This design was run with a modified .lib file in place of the original IHP SG13G2 PDK's. Gate delays, capacitances and power were changed (see the excerpt below), so these are not the results of the original IHP SG13G2. The PDK's .lef, .gds and wire RC files are unchanged.

### src/rtl/shifter_pkg.sv
// Shared types for the pipelined barrel shifter.
//   shift_type_e : operation class carried with each operation
//   SH_LEFT/RIGHT: direction encoding of in_dir
//   WORD_W       : width of the RV64 *W word operations
//   shift_ctrl_t : mode bits that travel down the pipeline with the data
// No ports (package).
package shifter_pkg;

    typedef enum logic [1:0] {
        SH_LOGIC = 2'b00,
        SH_ARITH = 2'b01,
        SH_ROT   = 2'b10
    } shift_type_e;

    localparam logic SH_LEFT  = 1'b0;
    localparam logic SH_RIGHT = 1'b1;

    localparam int WORD_W = 32;

    typedef struct packed {
        shift_type_e typ;
        logic        dir;
        logic        word;
    } shift_ctrl_t;

endpackage

### src/rtl/shifter_pipe_if.sv
// Operation/result bus of shifter_pipe.
//   in_valid/in_ready   : operation handshake (in_ready driven by the shifter)
//   in_a, in_shift      : operand and shift distance
//   in_type/dir/word    : operation mode
//   in_tag              : opaque tag returned with the result
//   out_valid/out_ready : result handshake (out_ready driven by the consumer)
//   out_y, out_tag      : result and its tag
// master = producer/consumer side, slave = shifter side.
interface shifter_pipe_if #(
    parameter int WIDTH = 64,
    parameter int DEPTH = $clog2(WIDTH),
    parameter int TAG_W = 5
);
    logic             in_valid;
    logic             in_ready;
    logic [WIDTH-1:0] in_a;
    logic [DEPTH-1:0] in_shift;
    logic [1:0]       in_type;
    logic             in_dir;
    logic             in_word;
    logic [TAG_W-1:0] in_tag;
    logic             out_valid;
    logic             out_ready;
    logic [WIDTH-1:0] out_y;
    logic [TAG_W-1:0] out_tag;

    modport master (
        output in_valid, in_a, in_shift, in_type, in_dir, in_word, in_tag, out_ready,
        input  in_ready, out_valid, out_y, out_tag
    );

    modport slave (
        input  in_valid, in_a, in_shift, in_type, in_dir, in_word, in_tag, out_ready,
        output in_ready, out_valid, out_y, out_tag
    );
endinterface

### src/rtl/shifter_stage.sv
// One combinational barrel stage: right shift by the fixed distance SHAMT
// when en is set, otherwise pass data through.
//   data : stage input      en   : apply this stage's distance
//   typ  : logical/arith/rotate fill
//   word : operate on the low WORD_W bits only (upper bits don't care)
//   y    : stage output
module shifter_stage
    import shifter_pkg::*;
#(
    parameter int WIDTH = 64,
    parameter int SHAMT = 1
) (
    input  logic [WIDTH-1:0] data,
    input  logic             en,
    input  shift_type_e      typ,
    input  logic             word,
    output logic [WIDTH-1:0] y
);
    logic [WIDTH-1:0] full_y;
    logic [WIDTH-1:0] word_y;

    always_comb begin
        case (typ)
            SH_ROT:   full_y = {data[SHAMT-1:0], data[WIDTH-1:SHAMT]};
            SH_ARITH: full_y = {{SHAMT{data[WIDTH-1]}}, data[WIDTH-1:SHAMT]};
            default:  full_y = {{SHAMT{1'b0}}, data[WIDTH-1:SHAMT]};
        endcase
    end

    generate
        if (SHAMT < WORD_W) begin : g_word
            // Word ops shift/rotate inside bits [31:0]; upper bits are
            // replaced by the sign extension at the pipeline exit.
            always_comb begin
                word_y = data;
                case (typ)
                    SH_ROT:   word_y[WORD_W-1:0] = {data[SHAMT-1:0], data[WORD_W-1:SHAMT]};
                    SH_ARITH: word_y[WORD_W-1:0] = {{SHAMT{data[WORD_W-1]}}, data[WORD_W-1:SHAMT]};
                    default:  word_y[WORD_W-1:0] = {{SHAMT{1'b0}}, data[WORD_W-1:SHAMT]};
                endcase
            end
        end else begin : g_noword
            // Never enabled for word ops; the top masks this distance.
            assign word_y = data;
        end
    endgenerate

    assign y = !en ? data : (word ? word_y : full_y);

endmodule

### src/rtl/shifter_pipe.sv
// Pipelined RV64/Zbb barrel shifter: SLL/SRL/SRA/ROL/ROR and their *W forms.
// A register follows every REG_EVERY barrel stages; the last register is the
// output register. Global stall: the whole pipe holds when the output is
// valid and not taken. Left shifts are done as right shifts on bit-reversed
// data (reversed again at the exit).
//   clk   : clock              rst_n : synchronous active-low reset
//   flush : kills all in-flight operations at the next edge
//   bus   : operation/result bus (shifter_pipe_if.slave)
module shifter_pipe
    import shifter_pkg::*;
#(
    parameter int WIDTH     = 64,
    parameter int DEPTH     = $clog2(WIDTH),
    parameter int REG_EVERY = 2,
    parameter int TAG_W     = 5
) (
    input  logic           clk,
    input  logic           rst_n,
    input  logic           flush,
    shifter_pipe_if.slave  bus
);
    localparam int LAT = (DEPTH + REG_EVERY - 1) / REG_EVERY;

    typedef struct packed {
        logic [WIDTH-1:0] data;
        logic [DEPTH-1:0] shamt;
        shift_ctrl_t      ctrl;
        logic [TAG_W-1:0] tag;
    } stage_t;

    function automatic logic [WIDTH-1:0] rev_bits(input logic [WIDTH-1:0] d, input logic word);
        logic [WIDTH-1:0] r;
        r = '0;
        if (word) begin
            for (int i = 0; i < WORD_W; i++) r[i] = d[WORD_W-1-i];
        end else begin
            for (int i = 0; i < WIDTH; i++) r[i] = d[WIDTH-1-i];
        end
        return r;
    endfunction

    function automatic logic [WIDTH-1:0] finish_result(input logic [WIDTH-1:0] d, input shift_ctrl_t c);
        logic [WIDTH-1:0] r;
        r = (c.dir == SH_LEFT) ? rev_bits(d, c.word) : d;
        if (c.word) begin
            for (int i = WORD_W; i < WIDTH; i++) r[i] = r[WORD_W-1];
        end
        return r;
    endfunction

    stage_t           entry_p0;
    stage_t           grp_src [LAT];
    stage_t           next_p  [LAT];
    stage_t           stage_p [LAT];
    logic [LAT-1:0]   vld_p;
    logic [WIDTH-1:0] s_in  [DEPTH];
    logic [WIDTH-1:0] s_out [DEPTH];
    logic [DEPTH-1:0] s_en;
    logic             adv;
    logic             unused_bits;

    assign adv           = !vld_p[LAT-1] || bus.out_ready;
    assign bus.in_ready  = adv && !flush;
    assign bus.out_valid = vld_p[LAT-1];
    assign bus.out_y     = stage_p[LAT-1].data;
    assign bus.out_tag   = stage_p[LAT-1].tag;

    // ---- entry: normalise mode, reverse operand for left shifts ----
    always_comb begin
        entry_p0.data      = (bus.in_dir == SH_LEFT) ? rev_bits(bus.in_a, bus.in_word) : bus.in_a;
        entry_p0.shamt     = bus.in_shift;
        entry_p0.ctrl.dir  = bus.in_dir;
        entry_p0.ctrl.word = bus.in_word;
        entry_p0.tag       = bus.in_tag;
        // Type 11 acts as logical; a left arithmetic shift is a logical one.
        entry_p0.ctrl.typ  = SH_LOGIC;
        if (bus.in_type == SH_ROT)
            entry_p0.ctrl.typ = SH_ROT;
        else if (bus.in_type == SH_ARITH && bus.in_dir == SH_RIGHT)
            entry_p0.ctrl.typ = SH_ARITH;
    end

    assign grp_src[0] = entry_p0;

    generate
        for (genvar g = 1; g < LAT; g++) begin : g_src
            assign grp_src[g] = stage_p[g-1];
        end

        for (genvar s = 0; s < DEPTH; s++) begin : g_stage
            localparam int G = s / REG_EVERY;
            if (s % REG_EVERY == 0) begin : g_head
                assign s_in[s] = grp_src[G].data;
            end else begin : g_body
                assign s_in[s] = s_out[s-1];
            end
            // Distances of 32 and up are meaningless for word ops.
            if ((1 << s) >= WORD_W) begin : g_en_word
                assign s_en[s] = grp_src[G].shamt[s] && !grp_src[G].ctrl.word;
            end else begin : g_en_full
                assign s_en[s] = grp_src[G].shamt[s];
            end
            shifter_stage #(
                .WIDTH (WIDTH),
                .SHAMT (1 << s)
            ) u_stage (
                .data (s_in[s]),
                .en   (s_en[s]),
                .typ  (grp_src[G].ctrl.typ),
                .word (grp_src[G].ctrl.word),
                .y    (s_out[s])
            );
        end

        for (genvar g = 0; g < LAT; g++) begin : g_next
            localparam int LAST = ((((g + 1) * REG_EVERY) < DEPTH) ? ((g + 1) * REG_EVERY) : DEPTH) - 1;
            if (g == LAT - 1) begin : g_out
                assign next_p[g] = {finish_result(s_out[LAST], grp_src[g].ctrl),
                                    grp_src[g].shamt, grp_src[g].ctrl, grp_src[g].tag};
            end else begin : g_mid
                assign next_p[g] = {s_out[LAST], grp_src[g].shamt, grp_src[g].ctrl, grp_src[g].tag};
            end
        end
    endgenerate

    // ---- pipeline registers p0 .. p(LAT-1); the last is the output ----
    always_ff @(posedge clk) begin
        if (!rst_n) begin
            vld_p <= '0;
            for (int r = 0; r < LAT; r++) stage_p[r] <= '0;
        end else begin
            if (flush) begin
                vld_p <= '0;
            end else if (adv) begin
                vld_p[0] <= bus.in_valid;
                for (int r = 1; r < LAT; r++) vld_p[r] <= vld_p[r-1];
            end
            if (adv) begin
                for (int r = 0; r < LAT; r++) stage_p[r] <= next_p[r];
            end
        end
    end

    // Distance bits already consumed and the output's mode bits go nowhere.
    always_comb begin
        unused_bits = ^{stage_p[LAT-1].shamt, stage_p[LAT-1].ctrl};
        for (int r = 0; r < LAT - 1; r++) unused_bits = unused_bits ^ (^stage_p[r].shamt);
    end

endmodule

### src/flat_wrapper.sv
// flat-port wrapper written by rule: the top's interface ports become plain ports
module shifter_pipe_flat import shifter_pkg::*;
#(
    parameter int WIDTH     = 64,
    parameter int DEPTH     = $clog2(WIDTH),
    parameter int REG_EVERY = 2,
    parameter int TAG_W     = 5
)
  (clk, rst_n, flush, bus_in_valid, bus_in_a, bus_in_shift, bus_in_type, bus_in_dir, bus_in_word, bus_in_tag, bus_out_ready, bus_in_ready, bus_out_valid, bus_out_y, bus_out_tag);
  shifter_pipe_if #(.WIDTH(WIDTH), .DEPTH(DEPTH), .TAG_W(TAG_W)) bus_i ();
  input  logic clk;
  input  logic rst_n;
  input  logic flush;
  input wire logic [$bits(bus_i.in_valid)-1:0] bus_in_valid;
  input wire logic [$bits(bus_i.in_a)-1:0] bus_in_a;
  input wire logic [$bits(bus_i.in_shift)-1:0] bus_in_shift;
  input wire logic [$bits(bus_i.in_type)-1:0] bus_in_type;
  input wire logic [$bits(bus_i.in_dir)-1:0] bus_in_dir;
  input wire logic [$bits(bus_i.in_word)-1:0] bus_in_word;
  input wire logic [$bits(bus_i.in_tag)-1:0] bus_in_tag;
  input wire logic [$bits(bus_i.out_ready)-1:0] bus_out_ready;
  output wire logic [$bits(bus_i.in_ready)-1:0] bus_in_ready;
  output wire logic [$bits(bus_i.out_valid)-1:0] bus_out_valid;
  output wire logic [$bits(bus_i.out_y)-1:0] bus_out_y;
  output wire logic [$bits(bus_i.out_tag)-1:0] bus_out_tag;
  assign bus_i.in_valid = bus_in_valid;
  assign bus_i.in_a = bus_in_a;
  assign bus_i.in_shift = bus_in_shift;
  assign bus_i.in_type = bus_in_type;
  assign bus_i.in_dir = bus_in_dir;
  assign bus_i.in_word = bus_in_word;
  assign bus_i.in_tag = bus_in_tag;
  assign bus_i.out_ready = bus_out_ready;
  assign bus_in_ready = bus_i.in_ready;
  assign bus_out_valid = bus_i.out_valid;
  assign bus_out_y = bus_i.out_y;
  assign bus_out_tag = bus_i.out_tag;
  shifter_pipe #(.WIDTH(WIDTH), .DEPTH(DEPTH), .REG_EVERY(REG_EVERY), .TAG_W(TAG_W)) u_core (.clk(clk), .rst_n(rst_n), .flush(flush), .bus(bus_i));
endmodule
### config.mk
export PLATFORM = ihp-sg13g2
export DESIGN_NAME = shifter_pipe_flat
export DESIGN_NICKNAME = d
export VERILOG_FILES = /design/src/rtl/shifter_pkg.sv /design/src/rtl/shifter_pipe_if.sv /design/src/rtl/shifter_stage.sv /design/src/rtl/shifter_pipe.sv /design/src/flat_wrapper.sv
export SDC_FILE = /design/constraint.sdc
export NUM_CORES = 1
export LEC_CHECK = 0
export BUFFER_PORTS_ARGS = -buffer_cell sg13g2_buf_4
export CAP_MARGIN = 20
export CORE_ASPECT_RATIO = 1.5
export CORE_UTILIZATION = 40
export DETAILED_ROUTE_END_ITERATION = 10
export LIB_FILES = /design/modified/sg13g2_stdcell_typ_1p20V_25C.lib
export PLACE_DENSITY = 0.57
export REMOVE_ABC_BUFFERS = 1
export SYNTH_ARGS = -nofsm -noshare
export SYNTH_HDL_FRONTEND = slang
export SYNTH_SLANG_ARGS = --single-unit
### constraint.sdc
create_clock -name clk -period 2.6 [get_ports clk]
set_input_delay 0.52 -clock clk [delete_from_list [all_inputs] [get_ports clk]]
set_output_delay 0.52 -clock clk [all_outputs]
set_load 0.005 [all_outputs]
### ihp-sg13g2_excerpts/config.mk
# From ihp-sg13g2/config.mk (excerpt)
# A value set with ?= is a default, which the design's own settings replace.
export DONT_USE_CELLS += \
sg13g2_lgcp_1 \
sg13g2_sighold \
sg13g2_slgcp_1 \
sg13g2_dfrbp_2
export CORE_MARGIN ?= 17.5
export PLACE_DENSITY ?= 0.65
export MIN_ROUTING_LAYER    ?= Metal2
export MAX_ROUTING_LAYER    ?= Metal5
### ihp-sg13g2_excerpts/tech.lef
# From ihp-sg13g2/lef/sg13g2_tech.lef (excerpt)
LAYER Metal1
  TYPE ROUTING ;
  DIRECTION HORIZONTAL ;
  PITCH 0.42 ;
  WIDTH 0.16 ;
END Metal1
LAYER Metal2
  TYPE ROUTING ;
  DIRECTION VERTICAL ;
  PITCH 0.48 ;
  WIDTH 0.20 ;
END Metal2
LAYER Metal3
  TYPE ROUTING ;
  DIRECTION HORIZONTAL ;
  PITCH 0.42 ;
  WIDTH 0.20 ;
END Metal3
LAYER Metal4
  TYPE ROUTING ;
  DIRECTION VERTICAL ;
  PITCH 0.48 ;
  WIDTH 0.20 ;
END Metal4
LAYER Metal5
  TYPE ROUTING ;
  DIRECTION HORIZONTAL ;
  PITCH 0.42 ;
  WIDTH 0.20 ;
END Metal5
# From ihp-sg13g2/lef/sg13g2_stdcell.lef (excerpt)
SITE CoreSite
  CLASS CORE ;
  SIZE 0.48 BY 3.78 ;
END CoreSite
### ihp-sg13g2_excerpts/setRC.tcl
# From ihp-sg13g2/setRC.tcl (excerpt)
# Resistance in kohm and capacitance in pF, per um of wire. Final timing uses extracted values instead.
set_layer_rc -layer Metal2 -resistance 2.53519E-03 -capacitance 1.69121E-04
set_layer_rc -layer Metal3 -resistance 1.54329E-03 -capacitance 1.82832E-04
set_layer_rc -layer Metal4 -resistance 6.31424E-04 -capacitance 1.66454E-04
set_layer_rc -layer Metal5 -resistance 6.84051E-04 -capacitance 8.57431E-05
set_wire_rc -signal -resistance 2.07259E-03 -capacitance 1.73072E-04
set_wire_rc -clock -resistance 2.48603E-03 -capacitance 1.44812E-04
### ihp-sg13g2_excerpts/modified/cells.lib
/* modified .lib: these are not the original PDK's values */
/* An excerpt, not the whole library; the values are the modified ones that the flow read. Cells:
   for some kinds of gate, the type with the most total area after synthesis of run 1. It also
   covers part of the worst setup path after synthesis of run 1. Some of that path's arcs have their
   delay table, with only the index points near the path's slews and loads. Further tables are
   examples, with their first few index points only. Everything else is left out. */
/* /design/modified/sg13g2_stdcell_typ_1p20V_25C.lib (modified) */
library (sg13g2_stdcell_typ_1p20V_25C) {
  delay_model : table_lookup;
  capacitive_load_unit (1,pf);
  leakage_power_unit : "1pW";
  time_unit : "1ns";
  voltage_unit : "1V";
  input_threshold_pct_fall : 50;
  input_threshold_pct_rise : 50;
  nom_voltage : 1.2;
  output_threshold_pct_fall : 50;
  output_threshold_pct_rise : 50;
  slew_lower_threshold_pct_fall : 20;
  slew_lower_threshold_pct_rise : 20;
  slew_upper_threshold_pct_fall : 80;
  slew_upper_threshold_pct_rise : 80;
  power_lut_template (POWER_7x7ds1) {
    variable_1 : input_transition_time;
    variable_2 : total_output_net_capacitance;
  }
  lu_table_template (TIMING_DELAY_7x7ds1) {
    variable_1 : input_net_transition;
    variable_2 : total_output_net_capacitance;
  }
  power_lut_template (passive_POWER_7x1ds1) {
    variable_1 : input_transition_time;
  }
  cell (sg13g2_a21oi_1) {
    area : 9.072;
    cell_leakage_power : 248.415;
    pin (Y) {
      direction : "output";
      function : "!((A1*A2)+B1)";
      timing () {
        related_pin : "A1";
        timing_sense : negative_unate;
        timing_type : combinational;
        cell_rise (TIMING_DELAY_7x7ds1) {
          index_1 ("0.0186, 0.0966, 0.174");
          index_2 ("0.001, 0.0234");
          values ( \
            "0.03659, 0.139388", \
            "0.0566653, 0.164706", \
            "0.0676545, 0.185993" \
          );
        }
      }
      internal_power () {
        related_pin : "B1";
        rise_power (POWER_7x7ds1) {
          index_1 ("0.0186, 0.0966");
          index_2 ("0.001, 0.0234");
          values ( \
            "0.00180792, 0.00216864", \
            "0.00176, 0.00196801" \
          );
        }
      }
    }
    pin (A1) {
      direction : "input";
      capacitance : 0.00280295;
      rise_capacitance : 0.00277691;
      fall_capacitance : 0.00282899;
    }
    pin (A2) {
      direction : "input";
      capacitance : 0.00283603;
      rise_capacitance : 0.00287911;
      fall_capacitance : 0.00279294;
    }
    pin (B1) {
      direction : "input";
      capacitance : 0.00267681;
      rise_capacitance : 0.00274238;
      fall_capacitance : 0.00261124;
    }
  }
  cell (sg13g2_and2_1) {
    area : 9.072;
    cell_leakage_power : 209.167;
    pin (X) {
      direction : "output";
      function : "(A*B)";
      timing () {
        related_pin : "A";
        timing_sense : positive_unate;
        timing_type : combinational;
        cell_rise (TIMING_DELAY_7x7ds1) {
          index_1 ("0.0186, 0.0966, 0.174");
          index_2 ("0.001, 0.0234, 0.039");
          values ( \
            "0.0815459, 0.166151, 0.219906", \
            "0.121139, 0.206941, 0.260603", \
            "0.147122, 0.23394, 0.287879" \
          );
        }
      }
    }
    pin (A) {
      direction : "input";
      capacitance : 0.00272054;
      rise_capacitance : 0.00272248;
      fall_capacitance : 0.00271859;
    }
    pin (B) {
      direction : "input";
      capacitance : 0.00271365;
      rise_capacitance : 0.00277077;
      fall_capacitance : 0.00265653;
    }
  }
  cell (sg13g2_buf_1) {
    area : 7.2576;
    cell_leakage_power : 173.198;
    pin (X) {
      direction : "output";
      function : "A";
      timing () {
        related_pin : "A";
        timing_sense : positive_unate;
        timing_type : combinational;
        cell_rise (TIMING_DELAY_7x7ds1) {
          index_1 ("0.0186, 0.0966");
          index_2 ("0.001, 0.0234, 0.039");
          values ( \
            "0.0516889, 0.119928, 0.165247", \
            "0.0862933, 0.155197, 0.20059" \
          );
        }
      }
    }
    pin (A) {
      direction : "input";
      capacitance : 0.00181071;
      rise_capacitance : 0.00183418;
      fall_capacitance : 0.00178724;
    }
  }
  cell (sg13g2_buf_4) {
    area : 14.5152;
    pin (X) {
      direction : "output";
      function : "A";
      timing () {
        related_pin : "A";
        timing_sense : positive_unate;
        timing_type : combinational;
        cell_rise (TIMING_DELAY_7x7ds1) {
          index_1 ("0.0186, 0.0966");
          index_2 ("0.001, 0.0936");
          values ( \
            "0.0736972, 0.152331", \
            "0.117064, 0.196928" \
          );
        }
      }
    }
    pin (A) {
      direction : "input";
      capacitance : 0.00296172;
      rise_capacitance : 0.00308736;
      fall_capacitance : 0.00283609;
    }
  }
  cell (sg13g2_dfrbpq_1) {
    area : 48.9888;
    cell_leakage_power : 730.038;
    pin (Q) {
      direction : "output";
      function : "IQ";
      timing () {
        related_pin : "CLK";
        timing_sense : non_unate;
        timing_type : rising_edge;
        cell_rise (TIMING_DELAY_7x7ds1) {
          index_1 ("0.0186, 0.0966, 0.174");
          index_2 ("0.001, 0.0234");
          values ( \
            "0.110982, 0.157305", \
            "0.137657, 0.184388", \
            "0.155882, 0.202527" \
          );
        }
      }
    }
    pin (CLK) {
      direction : "input";
      capacitance : 0.00268659;
      rise_capacitance : 0.00288027;
      fall_capacitance : 0.00246063;
      internal_power () {
        rise_power (passive_POWER_7x1ds1) {
          index_1 ("0.0186, 0.0966");
          values ( \
            "0.0115991, 0.0111935" \
          );
        }
      }
    }
    pin (D) {
      direction : "input";
      capacitance : 0.00137703;
      rise_capacitance : 0.00136724;
      fall_capacitance : 0.00138683;
    }
    pin (RESET_B) {
      direction : "input";
      capacitance : 0.00493406;
      rise_capacitance : 0.00494369;
      fall_capacitance : 0.00492603;
    }
    ff (IQ,IQN) {
      clear : "RESET_B'";
      clocked_on : "CLK";
      next_state : "D";
    }
  }
  cell (sg13g2_inv_1) {
    area : 5.4432;
    cell_leakage_power : 103.325;
    pin (Y) {
      direction : "output";
      function : "!(A)";
      timing () {
        related_pin : "A";
        timing_sense : negative_unate;
        timing_type : combinational;
        cell_rise (TIMING_DELAY_7x7ds1) {
          index_1 ("0.0186, 0.0966");
          index_2 ("0.001, 0.0234");
          values ( \
            "0.0185082, 0.0764072", \
            "0.0358501, 0.114641" \
          );
        }
      }
    }
    pin (A) {
      direction : "input";
      capacitance : 0.00252336;
      rise_capacitance : 0.0025689;
      fall_capacitance : 0.00247782;
    }
  }
  cell (sg13g2_mux2_1) {
    area : 18.144;
    cell_leakage_power : 463.117;
    pin (X) {
      direction : "output";
      function : "(!S*A0)+(S*A1)";
      timing () {
        related_pin : "A0";
        timing_sense : positive_unate;
        timing_type : combinational;
        cell_rise (TIMING_DELAY_7x7ds1) {
          index_1 ("0.0186, 0.0966, 0.174");
          index_2 ("0.001, 0.0234");
          values ( \
            "0.0692086, 0.131073", \
            "0.100319, 0.162475", \
            "0.121489, 0.184428" \
          );
        }
      }
    }
    pin (A0) {
      direction : "input";
      capacitance : 0.00219663;
      rise_capacitance : 0.00223018;
      fall_capacitance : 0.00216308;
    }
    pin (A1) {
      direction : "input";
      capacitance : 0.00227884;
      rise_capacitance : 0.00231225;
      fall_capacitance : 0.00224543;
    }
    pin (S) {
      direction : "input";
      capacitance : 0.00398974;
      rise_capacitance : 0.00402631;
      fall_capacitance : 0.00395318;
    }
  }
  cell (sg13g2_nand2_1) {
    area : 7.2576;
    cell_leakage_power : 93.4324;
    pin (Y) {
      direction : "output";
      function : "!(A*B)";
      timing () {
        related_pin : "A";
        timing_sense : negative_unate;
        timing_type : combinational;
        cell_rise (TIMING_DELAY_7x7ds1) {
          index_1 ("0.0186, 0.0966");
          index_2 ("0.001, 0.0234, 0.039");
          values ( \
            "0.0154482, 0.059065, 0.0884653", \
            "0.0297198, 0.0880688, 0.118518" \
          );
        }
      }
    }
    pin (A) {
      direction : "input";
      capacitance : 0.00271277;
      rise_capacitance : 0.00275198;
      fall_capacitance : 0.00267357;
    }
    pin (B) {
      direction : "input";
      capacitance : 0.00279943;
      rise_capacitance : 0.00291027;
      fall_capacitance : 0.00268859;
    }
  }
  cell (sg13g2_nor2_1) {
    area : 7.2576;
    cell_leakage_power : 93.7036;
    pin (Y) {
      direction : "output";
      function : "!(A+B)";
      timing () {
        related_pin : "B";
        timing_sense : negative_unate;
        timing_type : combinational;
        cell_fall (TIMING_DELAY_7x7ds1) {
          index_1 ("0.0966, 0.174");
          index_2 ("0.001, 0.0234");
          values ( \
            "0.0289417, 0.0802533", \
            "0.0365442, 0.103285" \
          );
        }
      }
    }
    pin (A) {
      direction : "input";
      capacitance : 0.00322312;
      rise_capacitance : 0.00319291;
      fall_capacitance : 0.00325333;
    }
    pin (B) {
      direction : "input";
      capacitance : 0.0030942;
      rise_capacitance : 0.00317234;
      fall_capacitance : 0.00301606;
    }
  }
  cell (sg13g2_nor2b_1) {
    area : 9.072;
    pin (Y) {
      direction : "output";
      function : "!(A+!B_N)";
      timing () {
        related_pin : "A";
        timing_sense : negative_unate;
        timing_type : combinational;
        cell_rise (TIMING_DELAY_7x7ds1) {
          index_1 ("0.0186, 0.0966, 0.174");
          index_2 ("0.001, 0.0234");
          values ( \
            "0.0236657, 0.112619", \
            "0.0390302, 0.136251", \
            "0.0473129, 0.158657" \
          );
        }
      }
    }
    pin (A) {
      direction : "input";
      capacitance : 0.00309889;
      rise_capacitance : 0.00317722;
      fall_capacitance : 0.00302055;
    }
    pin (B_N) {
      direction : "input";
      capacitance : 0.00240189;
      rise_capacitance : 0.0024339;
      fall_capacitance : 0.00236988;
    }
  }
  cell (sg13g2_o21ai_1) {
    area : 9.072;
    cell_leakage_power : 143.103;
    pin (Y) {
      direction : "output";
      function : "!((A1+A2)*B1)";
      timing () {
        related_pin : "A1";
        timing_sense : negative_unate;
        timing_type : combinational;
        cell_rise (TIMING_DELAY_7x7ds1) {
          index_1 ("0.0186, 0.0966, 0.174");
          index_2 ("0.001, 0.0234");
          values ( \
            "0.0695152, 0.232572", \
            "0.0991622, 0.266273", \
            "0.118439, 0.295116" \
          );
        }
      }
      internal_power () {
        related_pin : "B1";
        rise_power (POWER_7x7ds1) {
          index_1 ("0.0186, 0.0966, 0.174");
          index_2 ("0.001, 0.0234, 0.039");
          values ( \
            "0.00113925, 0.00148473, 0.0014796", \
            "0.00103608, 0.00132595, 0.00135217", \
            "0.00113583, 0.00122864, 0.00132037" \
          );
        }
      }
    }
    pin (A1) {
      direction : "input";
      capacitance : 0.00323669;
      rise_capacitance : 0.00332561;
      fall_capacitance : 0.00314776;
    }
    pin (A2) {
      direction : "input";
      capacitance : 0.00320698;
      rise_capacitance : 0.00338644;
      fall_capacitance : 0.00302751;
    }
    pin (B1) {
      direction : "input";
      capacitance : 0.00308124;
      rise_capacitance : 0.00316764;
      fall_capacitance : 0.00299485;
    }
  }
  cell (sg13g2_or2_1) {
    area : 9.072;
    cell_leakage_power : 229.79;
    pin (X) {
      direction : "output";
      function : "(A+B)";
      timing () {
        related_pin : "A";
        timing_sense : positive_unate;
        timing_type : combinational;
        cell_rise (TIMING_DELAY_7x7ds1) {
          index_1 ("0.0186, 0.0966, 0.174");
          index_2 ("0.001, 0.0234");
          values ( \
            "0.055803, 0.121118", \
            "0.0925951, 0.158428", \
            "0.116322, 0.183015" \
          );
        }
      }
    }
    pin (A) {
      direction : "input";
      capacitance : 0.00259219;
      rise_capacitance : 0.00258227;
      fall_capacitance : 0.0026021;
    }
    pin (B) {
      direction : "input";
      capacitance : 0.00241198;
      rise_capacitance : 0.00246641;
      fall_capacitance : 0.00235753;
    }
  }
  cell (sg13g2_tiehi) {
    area : 7.2576;
    cell_leakage_power : 80.1312;
    pin (L_HI) {
      direction : "output";
      function : "1";
    }
  }
}
# results with the modified .lib
* Cells and area after synthesis of run 1, for the excerpt's cell types
** Cells by type
- dfrbpq_1 :: number 224, total area 10973.5 µm²
- o21ai_1 :: number 271, total area 2458.5 µm²
- a21oi_1 :: number 243, total area 2204.5 µm²
- nand2_1 :: number 251, total area 1821.7 µm²
- mux2_1 :: number 92, total area 1669.2 µm²
- buf_1 :: number 227, total area 1647.5 µm²
- nor2_1 :: number 122, total area 885.4 µm²
- buf_4 :: number 45, total area 653.2 µm²
- inv_1 :: number 98, total area 533.4 µm²
- and2_1 :: number 47, total area 426.4 µm²
- nor2b_1 :: number 36, total area 326.6 µm²
- or2_1 :: number 25, total area 226.8 µm²
- tiehi :: number 1, total area 7.3 µm²
- types not in the excerpt (23) :: number 774, total area 9833.9 µm²
- all cells :: number 2456, total area 33667.9 µm²

* Slew, load and delay along the worst setup path after synthesis of run 1
OpenSTA, ideal clock, no wires.
** Start of the path
- Kind :: in2out
- Input arrival :: 0.5200 ns
** Arc by arc
- nor2b_1 :: pins A to Y, edge in and out fall to rise, input slew 0.0000 ns, load 0.0031 pF, arc delay 0.0281 ns, arrival at the output 0.5481 ns
- buf_4 :: pins A to X, edge in and out rise to rise, input slew 0.0300 ns, load 0.0264 pF, arc delay 0.1017 ns, arrival at the output 0.6498 ns
- buf_1 :: pins A to X, edge in and out rise to rise, input slew 0.0454 ns, load 0.0169 pF, arc delay 0.1122 ns, arrival at the output 0.7620 ns
- buf_1 :: pins A to X, edge in and out rise to rise, input slew 0.0815 ns, load 0.0287 pF, arc delay 0.1638 ns, arrival at the output 0.9258 ns
- nor2_1 :: pins B to Y, edge in and out rise to fall, input slew 0.1303 ns, load 0.0050 pF, arc delay 0.0426 ns, arrival at the output 0.9684 ns
** At the end point
- Data arrival time :: 0.9684 ns
- Data required time :: 2.0800 ns
- Path slack :: 1.1116 ns

# results with the modified .lib
==> impl_summary.md, run 1 <==
Run status
The run finished with clean final reports.

Synthesis
By count the netlist is led by o21ai_1 (271), nand2_1 (251), a21oi_1 (243). The average instance in the mapped netlist occupies 13.7 um2. The sequential share of the synthesized area is 0.326.

The synthesized-area fraction occupied by ao, oa, aoi and oai cells is 0.241. Synthesis produced 2456 cells. Of the total synthesized cell area, the portion taken by XOR and XNOR cells is 0. The cell type contributing the most total cell area after synthesis is dfrbpq_1. The synthesized netlist occupies a cell area of 33700 um2.

Of the total synthesized cell area, the portion taken by AND, OR, NAND and NOR gates is 0.206. The synthesized netlist contains 36 unique library cells. The dominant register cell in the synthesized netlist is dfrbpq_1.

The dominant cell by count in the synthesized netlist is o21ai_1. Of the post-synthesis cell area, the part taken by muxes is 0.0926. For this run, the number of Yosys warnings is 1. The share of synthesized area in the top cell type comes to 0.326. The synthesized flop and latch total is 224. By area the synthesized netlist is led by dfrbpq_1 (33%), o21ai_1 (7.3%), a21oi_1 (6.5%). The dominant combinational cell family by area after synthesis is compound AO/OA/AOI/OAI gates.

Layout
After the flow finishes, the layout carries non-filler instances totaling 2767. The multi-input combinational cells in the finished layout cover a total of 18200 um2. The net count of the finished layout is 2853. The antenna cell count is 0. Of the cells placed in the final design, the portion with a size suffix greater than 1 is 0.0766. Registers take 11000 um2. Compared with the post-synthesis result, the final layout area differs by 10.8%. The number of fill cells in the layout is 5217. Once layout is done, the placed cells without fillers occupy 37300 um2.

Pwr
The switching power of the nets is 2.01 mW. The proportion of total power due to net switching is 0.217. The overall power consumption is 9.24 mW. The power per cell area is 248 nW/um2. The worst-case vdd ir drop is 8.90 mV. The share of total power dissipated in the clock network is 0.260. The internal power of the cells totals 7.23 mW.

Of the total power, combinational logic draws 0.153. For this design the static power due to leakage is 4240 nW. Of the total power, registers draw 0.587.

Global route
The wire length of the first global-routing pass is 137000 um. The pin count of the biggest net entering global routing is 9. The most heavily used metal layer in global routing is Metal2. The Metal4 usage is 0.0146.

For this run the aggregate overflow at the end of global routing stands at 0. The number of antenna violations at the first check in global routing is 0. The overall track demand over capacity in global routing is 0.110.

The number of global-route vias before repair was 18700. For this run, global-route usage on Metal3 was measured as 0.150. The global-route Metal2 utilization is 0.291.

Drt
The count of nets left with antenna violations once routing finished came out at 0. After detailed routing, the average wire length per cell comes to 33.2 um. The routed length on Metal4 is 9360 um. The total number of vias is 19400. After detailed routing, the number of vias per cell comes to 7.00. Before antenna repair, the detailed router went through 5 iterations. The number of remaining DRC errors is 0. After detailed routing, the total wire length is 91800 um. The number of DRC violations after detailed-routing iteration 0 is 1646.

The routed length on Metal3 is 35300 um. After detailed routing, the wire length on Metal2 is 47100 um.

Clocking
The clock net in this run drives a total of 224 sinks. The CTS root buffer is buf_16. The CTS tree is done. The number of gates resized after cts is 0. Buffers inserted to repair hold after CTS numbered 0.

The clock tree synthesis step divided the H-tree into 2 levels. The clock latency on the worst-skew pair is 0.26 ns. Buffers inserted during clock tree synthesis total 33. The maximum buffer depth of the clock tree is 3. Clock-pin slew was measured on the worst setup and hold paths at 0.03 ns. The buffers inserted during post-CTS setup optimization is 0.

Die
The floorplan step defined a die boundary enclosing 106000 um2. Row generation in the floorplan step produced 93 rows. Tap insertion was completed with 0 tapcells. The core footprint is 83000 um2.

The vertical die dimension is 390 um. The die span in x is 272 um. 155 I/O pins were placed. For this configuration, the core starts out at a cell density of 0.406.

Placed design
The post-placement worst setup slack is 0.674 ns. The port buffer count is 154. After detailed placement, the design holds a cell count of 2734. The sum of net half-perimeters after detailed placement is 76800 um. The routability-driven placement congestion ratio is 0.515. After detailed placement, the total cell area comes to 35800 um2.

Flow run
Across the run, the number of max-cap violations was 0.

Timing
The worst hold-check slack is 0.195 ns. The actual slew at the worst max-slew pin is 0.722 ns. Setup violations remaining at the end of the flow were counted as 0. The post-route worst setup slack is 0.878 ns. The final count of pins violating max slew was 0. Setup repair after global routing left no endpoint under its margin.

Static timing analysis puts the maximum clock frequency at 581 MHz. The routed design could run at a clock period as short as 1.72 ns. The number of max-fanout violations in the final report was 0.

The final worst-path cycle share is 0.662. The number of hold violations in the final report is 0. The worst pin sits at a relative slew slack of 0.712. The worst-case clock skew is 0.0106 ns.

Hold path
The min-delay analysis places its worst path in the category flip-flop to flip-flop.

Critical path
The required time at the endpoint of the critical path is 2.77 ns. The critical path startpoint category is a flip-flop. The internal reg-to-reg setup slack is 0.88 ns. The largest driver fanout on the critical path is 8. The critical path is of the flip-flop to flip-flop type. For the worst setup path, the data arrival time is 1.89 ns. The worst setup path is captured at a flip-flop.
-- worst paths after layout --
check	endpoint	cells after the start	from
worst max-delay path	u_core.stage_p[0][233]	10	u_core.stage_p[0][92]
worst min-delay path	u_core.stage_p[0][93]	2	u_core.stage_p[0][14]
worst max register to register	u_core.stage_p[0][233]	10	u_core.stage_p[0][92]
worst min register to register	u_core.stage_p[0][93]	2	u_core.stage_p[0][14]
-- worst max-delay path, stage by stage, from the launching register on --
cell	delay, ns
dfrbpq_1	0.21
buf_2	0.16
nor2b_2	0.12
buf_1	0.15
buf_1	0.18
nand3_1	0.26
buf_1	0.26
nor2b_1	0.10
nor4_1	0.04
a21oi_1	0.07
a221oi_1	0.06
-- sequential cells by signal, indices dropped and copies added, names as in the netlist --
signal	flops
u_core.vld_p	3
u_core.stage_p	221
-- kinds of logic (layout without fill, tap and decap cells) --
logic type	count (synthesis)	after routing
other	1	224
flip-flops	224	224
AND/OR/NAND/NOR	811	811
multiplexers	130	130
AO/OA/AOI/OAI	782	782
buffers and inverters	508	596
-- through the flow --
step | TNS, ns | utilization
2_1_floorplan | -54.46 | -
3_3_place_gp | 0 | 0.431
3_5_place_dp | 0 | 0.431
4_1_cts | 0 | 0.449
5_1_grt | 0 | 0.449
6_report | 0 | 0.449
-- layout make-up --
type,instances,area share
multi-input combinational,1723,0.487
sequential,224,0.294
timing repair buffer,464,0.121
tie,224,0.0436
clock buffer,33,0.0401
inverter,99,0.0145
-- power groups by stage --
| stage | logic, mW | registers [mW] | clock network [mW] |
|---|---|---|---|
| after floorplan | 0.782 | 5.39 | 0 |
| after global placement | 1.38 | 5.47 | 0 |
| after detailed placement | 1.39 | 5.47 | 0 |
| after CTS | 1.40 | 5.43 | 2.41 |
| after global routing | 1.56 | 5.46 | 2.55 |
| final | 1.41 | 5.43 | 2.40 |
-- layout by cell type (no fill, tap or decap) --
cell type,Yosys,routed
or2_1,25,25
nand2b_1,76,76
buf_4,45,154
inv_1,98,98
mux4_1,38,38
a221oi_1,134,134
a22oi_1,99,99
and3_1,4,4
and2_2,1,1
nor2b_2,11,11
nand2b_2,1,1
a21o_1,34,34
nand3_1,129,129
a21o_2,1,1
nor2b_1,36,36
buf_16,1,33
nor4_1,34,34
o21ai_1,271,271
a21oi_1,243,243
nand2_2,1,1
nor2_1,122,122
or4_1,3,3
tiehi,1,224
nor3_1,40,40
and4_1,1,1
and2_1,47,47
nand2_1,251,251
dfrbpq_1,224,224
or3_1,1,1
inv_2,1,1
nand4_1,2,2
nand3b_1,26,26
buf_1,227,301
mux2_1,92,92
buf_2,109,9
-- routing by layer --
| layer | share of wire | vias to the layer above |
|---|---|---|
| Metal2 | 0.51 | 9026 |
| Metal5 | 0.00058 | - |
| Metal1 | - | 9236 |
| Metal4 | 0.10 | 12 |
| Metal3 | 0.38 | 1106 |
(Power assumes the default switching activity.)
==> run 2: changes to the inputs <==
--- a/config.mk
+++ b/config.mk
@@ -11,7 +11,7 @@
 export CORE_UTILIZATION = 40
 export DETAILED_ROUTE_END_ITERATION = 10
 export LIB_FILES = /design/modified/sg13g2_stdcell_typ_1p20V_25C.lib
-export PLACE_DENSITY = 0.57
+export PLACE_DENSITY = 0.59
 export REMOVE_ABC_BUFFERS = 1
 export SYNTH_ARGS = -nofsm -noshare
 export SYNTH_HDL_FRONTEND = slang
==> constraint.sdc (replaced) <==
create_clock -name clk -period 1.5 [get_ports clk]
set_input_delay 0.3 -clock clk [delete_from_list [all_inputs] [get_ports clk]]
set_output_delay 0.3 -clock clk [all_outputs]
set_load 0.005 [all_outputs]
# results with the modified .lib
==> impl_summary.md, run 2 (synthesis results as in run 1) <==
Clocking
After clock tree synthesis, the setup repair step added 0 buffers. For the worst-skew pair, the clock arrives at the later sink with an insertion delay of 0.26 ns. The clock-pin transition on the worst setup and hold timing paths is 0.03 ns. The total number of clock tree sinks is 224. The number of H-tree branching levels is 2.

The CTS root buffer is buf_16. The maximum buffer depth of the clock tree is 3. The CTS tree is done. In this run, post-CTS hold repair placed 0 buffers.

The number of gates resized after cts is 0. The number of clock buffers added by TritonCTS is 33.

Timing
For the pin with the worst max-slew slack, the measured transition is 0.399 ns. The time the final worst path needs with I/O delays and setup is 1.36 ns. The number of hold violations in the final report was 0. The maximum clock rate is 738 MHz. Clock skew on the completed layout was measured at 0.00898 ns.

Headroom to the max-slew limit came out at 0.841. The post-route worst setup slack is 0.145 ns. The number of max-fanout violations in the final report is 0. The final count of pins violating max slew is 0. Of the available clock period, the critical path in the final layout requires 0.903. Setup violations remaining at the end of the flow were counted as 0.

Setup repair after global routing left no endpoint under its margin.

Layout
The largest registers in the layout are u_core.stage_p: 221 flops, u_core.vld_p: 3 flops. In the final layout, the share of cells above drive strength 1 is 0.0908. The antenna cell count is 0. From synthesis to final layout, the design area changed by 12.4%. The net count of the finished layout is 2917.

The library cells used most frequently in the layout, excluding fill and tap cells, are buf_1 (320), o21ai_1 (271), nand2_1 (251), a21oi_1 (243). Leaving out fill and tap cells, the most frequent cell in the layout is buf_1. The number of flip-flops in the largest register is 221.

The number of fill cells in the layout is 5227. The register with the most flip-flops in the final layout is u_core.stage_p.

Drt
The routed wire length is 91000 um. The number of remaining DRC errors is 0. After detailed routing, the number of vias per cell comes to 6.93. The detail route stage leaves a number of antenna-violating nets equal to 0.

The detailed-router iteration count before antenna repair is 7. For this block, the initial DRC count from the detailed router was 1546. The detail-routed net length per standard cell is 32.1 um.

The total number of vias is 19600.

Critical path
The endpoint arrival time on the critical path is 1.52 ns. The largest single stage delay on the critical path is 0.23 ns. The sum of buffers and inverters on the critical path is 2.

On the critical path, the stage with the largest delay is an instance of buf_1. The critical path goes through buf_1 -> nand2b_1 -> and3_1 -> a21o_2 -> nand3_1 -> nand4_1 -> buf_1 -> nand3_1. The worst setup path is captured at a flip-flop. Data on the critical path is required at its endpoint by 1.66 ns. The critical path startpoint category is a flip-flop. The family with the most delay on the worst path is simple AND/OR/NAND/NOR gates.

In this run the worst path has a maximum fanout of 8. The worst setup path is of the flip-flop to flip-flop kind.

Die
The tap cell count is 0. During I/O placement, the number of pins put on the boundary was 155. The core footprint is 83000 um2. In this run the core area contains 93 standard-cell rows.

Measured along the y axis, the die boundary spans 390 um. For this configuration, the core starts out at a cell density of 0.406. The area of the die is 106000 um2. The die span in x is 272 um.

Pwr
The internal power summed over all cells is 12.6 mW. In this run the power spent charging and discharging nets is 3.46 mW. The power per cell area is 423 nW/um2. The overall power consumption is 16.0 mW.

The reported leakage power is 4190 nW. The proportion of total power due to net switching is 0.216. The part of the total power dissipated in the clock network is 0.258.

Across the VDD grid, the largest voltage drop is 21.4 mV. Of the total power, combinational logic draws 0.155. The sequential power share is 0.587.

Global route
The wire length of the first global-routing pass is 136000 um. The number of global-route vias before repair was 18600. The overall track demand over capacity in global routing is 0.109. Entering global routing, the biggest net connects 9 pins.

The number of antenna violations at the first check in global routing came to 0. After global routing the overflow that remains totals 0.

Run status
The run finished with clean final reports.

Placed design
At the end of routability-driven placement, the weighted congestion stood at 0.520. The wire-length estimate of the detail-placed layout is 76500 um. OpenSTA, run right after detailed placement, puts the worst setup slack at -0.00666 ns.

The count of buffers added on input and output ports is 154.

Hold path
The worst min-delay path class is primary input to flip-flop.

Flow run
Across the run, the number of max-cap violations was 0.
-- run 2: changes by cell type in the layout (fill, tap and decap cells not counted) --
cell / before / now
buf_2: 9 / 54
buf_1: 301 / 320
-- run 2: worst min-delay path, delay by kind of cell --
family	cells	cell delay, ns
buf+inv	1	0.06
simple gates	1	0.02
compound gates	1	0.04
-- run 2: worst paths after layout --
path,startpoint,end,slack [ns],cells after the start
worst max-delay path,u_core.stage_p[0][84],u_core.stage_p[0][212],0.14,8
worst min-delay path,bus_in_shift[5],u_core.stage_p[0][14],0.19,3
worst max register to register,u_core.stage_p[0][84],u_core.stage_p[0][212],0.14,8
worst min register to register,u_core.stage_p[0][50],u_core.stage_p[0][50],0.20,2
-- run 2: per-stage QoR --
step	TNS, ns	hold WS [ns]	util	area (um2)	std cells
3_3_place_gp	0	0.192	0.438	36400	2798
3_5_place_dp	-0.0210	0.196	0.438	36400	2798
6_report	0	0.187	0.456	37900	2831
2_1_floorplan	-239.55	0.182	-	31300	2270
5_1_grt	0	0.152	0.456	37900	2831
4_1_cts	0	0.150	0.456	37900	2831
-- run 2: per-layer routing --
layer   track usage  vias up  wire [um]
Metal3        0.147     1114      34400
Metal5            0        -         18
Metal4       0.0121       14       9890
Metal2        0.292     9067      46700
Metal1            -     9411          -
-- run 2: power groups by stage --
stage | clock, mW | combinational [mW] | sequential, mW
after detailed placement | 0 | 2.44 | 9.48
after floorplan | 0 | 1.35 | 9.35
after CTS | 4.20 | 2.45 | 9.41
after global routing | 4.42 | 2.75 | 9.45
after global placement | 0 | 2.42 | 9.47
final | 4.14 | 2.48 | 9.40
-- run 2: area by class of cell --
type                            count  area, um2  share of cell area
Multi-Input combinational cell   1723      18200               0.480
Sequential cell                   224      11000               0.290
Timing Repair Buffer              528       5050               0.133
Tie cell                          224       1630              0.0429
Clock buffer                       33       1500              0.0395
Inverter                           99        541              0.0143
==> run 3: changes to the inputs <==
--- a/config.mk
+++ b/config.mk
@@ -8,10 +8,10 @@
 export BUFFER_PORTS_ARGS = -buffer_cell sg13g2_buf_4
 export CAP_MARGIN = 20
 export CORE_ASPECT_RATIO = 1.5
-export CORE_UTILIZATION = 40
+export CORE_UTILIZATION = 35
 export DETAILED_ROUTE_END_ITERATION = 10
 export LIB_FILES = /design/modified/sg13g2_stdcell_typ_1p20V_25C.lib
-export PLACE_DENSITY = 0.59
+export PLACE_DENSITY = 0.53
 export REMOVE_ABC_BUFFERS = 1
 export SYNTH_ARGS = -nofsm -noshare
 export SYNTH_HDL_FRONTEND = slang
# results with the modified .lib
==> impl_summary.md, run 3 (synthesis results as in run 1) <==
Drt
Summed over all nets, wire length on Metal3 after detailed routing comes to 35800 um. After detailed routing, the wire length on Metal2 is 50700 um. The post-detailed-route count of antenna-violating nets is 0.

The number of DRC violations after detailed-routing iteration 0 is 1759. In the routed layout, each cell is associated on average with a via count of 6.86. The routed design has 95700 um of wire. The number of remaining DRC errors is 0. In the detailed route, the total length drawn on Metal4 is 9100 um.

The detailed-router iteration count before antenna repair is 5. After detailed routing, the average wire length per cell comes to 33.5 um. Across all layers, the routed design uses 19600 vias.

Critical path
The largest incremental delay on the critical path is 0.21 ns. The slowest stage of the critical path is the mux2_1 cell. In this run the worst path has a maximum fanout of 8. The worst setup path is captured at a flip-flop. The critical path goes through buf_1 -> buf_2 -> buf_1 -> mux2_1 -> mux2_1 -> inv_1 -> o21ai_1 -> a21oi_1 -> nor3_1. The endpoint arrival time on the critical path is 1.53 ns. The critical path startpoint category is a flip-flop.

The required time at the endpoint of the critical path is 1.68 ns. The critical path in this run is classified as flip-flop to flip-flop.

Layout
The net count of the finished layout is 2943. Once layout is complete, the utilization of the core stands at 0.398. In the final layout, the share of cells above drive strength 1 is 0.0963. The growth of design area from synthesis to finish is 13.1%.

The largest registers in the layout are u_core.stage_p: 221 flops, u_core.vld_p: 3 flops. The antenna cell count is 0. Leaving out fill and tap cells, the most frequent cells in the layout are buf_1 (328), o21ai_1 (271), nand2_1 (251), a21oi_1 (243). u_core.stage_p holds more flip-flops than any other register. The finished cells cover 38100 um2. Counting the fill cells in the layout gives 6242. After the flow finishes, the layout carries non-filler instances totaling 2857. Leaving out fill and tap cells, the most frequent cell in the layout is buf_1. The number of flip-flops in the largest register is 221.

Placed design
The routability-driven placement congestion ratio is 0.523. The sum of net half-perimeters after detailed placement is 81100 um. Once placement finished, the instance area stood at 36600 um2. At the placement stage, the worst setup path has a slack of 0.0649 ns. The instance count after placement with tap cells included is 2824. The count of buffers added on input and output ports is 154.

Die
The die span in x is 288 um. The initial utilization of the core area, before any placement, comes to 0.352. In this run the core area contains 100 standard-cell rows.

155 I/O pins were placed. The tap cell count is 0. The core footprint is 95600 um2. The die covers 120000 um2. Measured along the y axis, the die boundary spans 415 um.

Clocking
The clock latency on the worst-skew pair is 0.26 ns. Buffers inserted to repair hold after CTS numbered 0. After clock tree synthesis, the clock-pin slew on the worst setup and hold paths is 0.03 ns. The number of gates resized after cts is 0. The total number of clock tree sinks is 224.

The buffers inserted during post-CTS setup optimization is 0. The CTS tree is done. The number of clock buffers added by TritonCTS is 33.

CTS placed an instance of buf_16 at the clock tree root. The H-tree was split into 2 levels. No sink is reached through more buffers than the 3 on the longest clock path.

Pwr
The part of the total power dissipated in the clock network is 0.259. The sequential power share is 0.584. Of the total power, the share spent switching nets is 0.220.

The worst-case IR drop observed on VDD is 18.8 mV. Cell internal power was estimated by the tool at 12.6 mW. The switching power of the nets is 3.54 mW. The combinational cell fraction of total power is 0.157. The analysis attributes to cell leakage a power of 5260 nW.

The power per cell area is 423 nW/um2. The design draws 16.1 mW.

Timing
The relative slew slack is 0.833. Setup violations remaining at the end of the flow were counted as 0. Of the available clock period, the critical path in the final layout requires 0.902. The final count of pins violating max slew is 0.

For the pin with the worst max-slew slack, the measured transition is 0.419 ns. The accumulated negative setup slack is 0 ns. Setup repair after global routing left no endpoint under its margin.

The number of max-fanout violations in the final report came to 0. The number of hold violations in the final report is 0. Hold timing on the final database bottoms out at a slack of 0.185 ns. Setup slack on the critical path of the routed design comes to 0.147 ns. The time the final worst path needs with I/O delays and setup is 1.35 ns. The maximum clock rate is 739 MHz. The worst-case clock skew is 0.00786 ns.

Global route
The first global-routing pass estimated 141000 um of wire. The pin count of the biggest net entering global routing is 9. For this run the aggregate overflow at the end of global routing stands at 0.

The overall track demand over capacity in global routing is 0.102. The number of antenna violations at the first check in global routing came to 0. The number of global-route vias before repair is 18700.

Flow run
The tool flagged a number of max-cap violations equal to 0.

Run status
The flow ran to the end, and the final reports show no timing, DRC or antenna violations.

Hold path
The worst min-delay path class is primary input to flip-flop.
## run 3: layer usage
layer,part of all wire,vias up,track usage
Metal1,-,9450,-
Metal2,0.53,9154,0.281
Metal3,0.37,977,0.134
Metal4,0.095,10,0.0115
Metal5,0.00042,-,0
## run 3: final cells by class
| class | count | area (um2) | share of cell area |
|---|---|---|---|
| Clock buffer | 33 | 1500 | 0.0393 |
| Inverter | 99 | 541 | 0.0142 |
| Sequential cell | 224 | 11000 | 0.288 |
| Multi-Input combinational cell | 1723 | 18200 | 0.477 |
| Timing Repair Buffer | 554 | 5270 | 0.138 |
| Tie cell | 224 | 1630 | 0.0427 |
## run 3: power groups by stage
stage | logic [mW] | registers (mW) | clock network (mW)
CTS | 2.51 | 9.42 | 4.24
finish | 2.53 | 9.41 | 4.17
floorplan | 1.35 | 9.35 | 0
detailed placement | 2.50 | 9.48 | 0
global route | 2.80 | 9.46 | 4.45
global placement | 2.49 | 9.48 | 0
## run 3: worst paths after layout
path	slack, ns	depth (start not counted)	from	endpoint
setup / recovery	0.15	9	u_core.stage_p[0][92]	u_core.stage_p[0][235]
hold reg to reg	0.20	2	u_core.stage_p[0][50]	u_core.stage_p[0][50]
setup reg to reg	0.15	9	u_core.stage_p[0][92]	u_core.stage_p[0][235]
hold / removal	0.19	3	bus_in_shift[4]	u_core.stage_p[0][13]
## run 3: critical path, delay by kind of cell, from the launching register on
family          cells  cell delay (ns)
simple gates        1             0.03
flops               1             0.17
mux                 2             0.34
buf+inv             4             0.59
compound gates      2             0.14
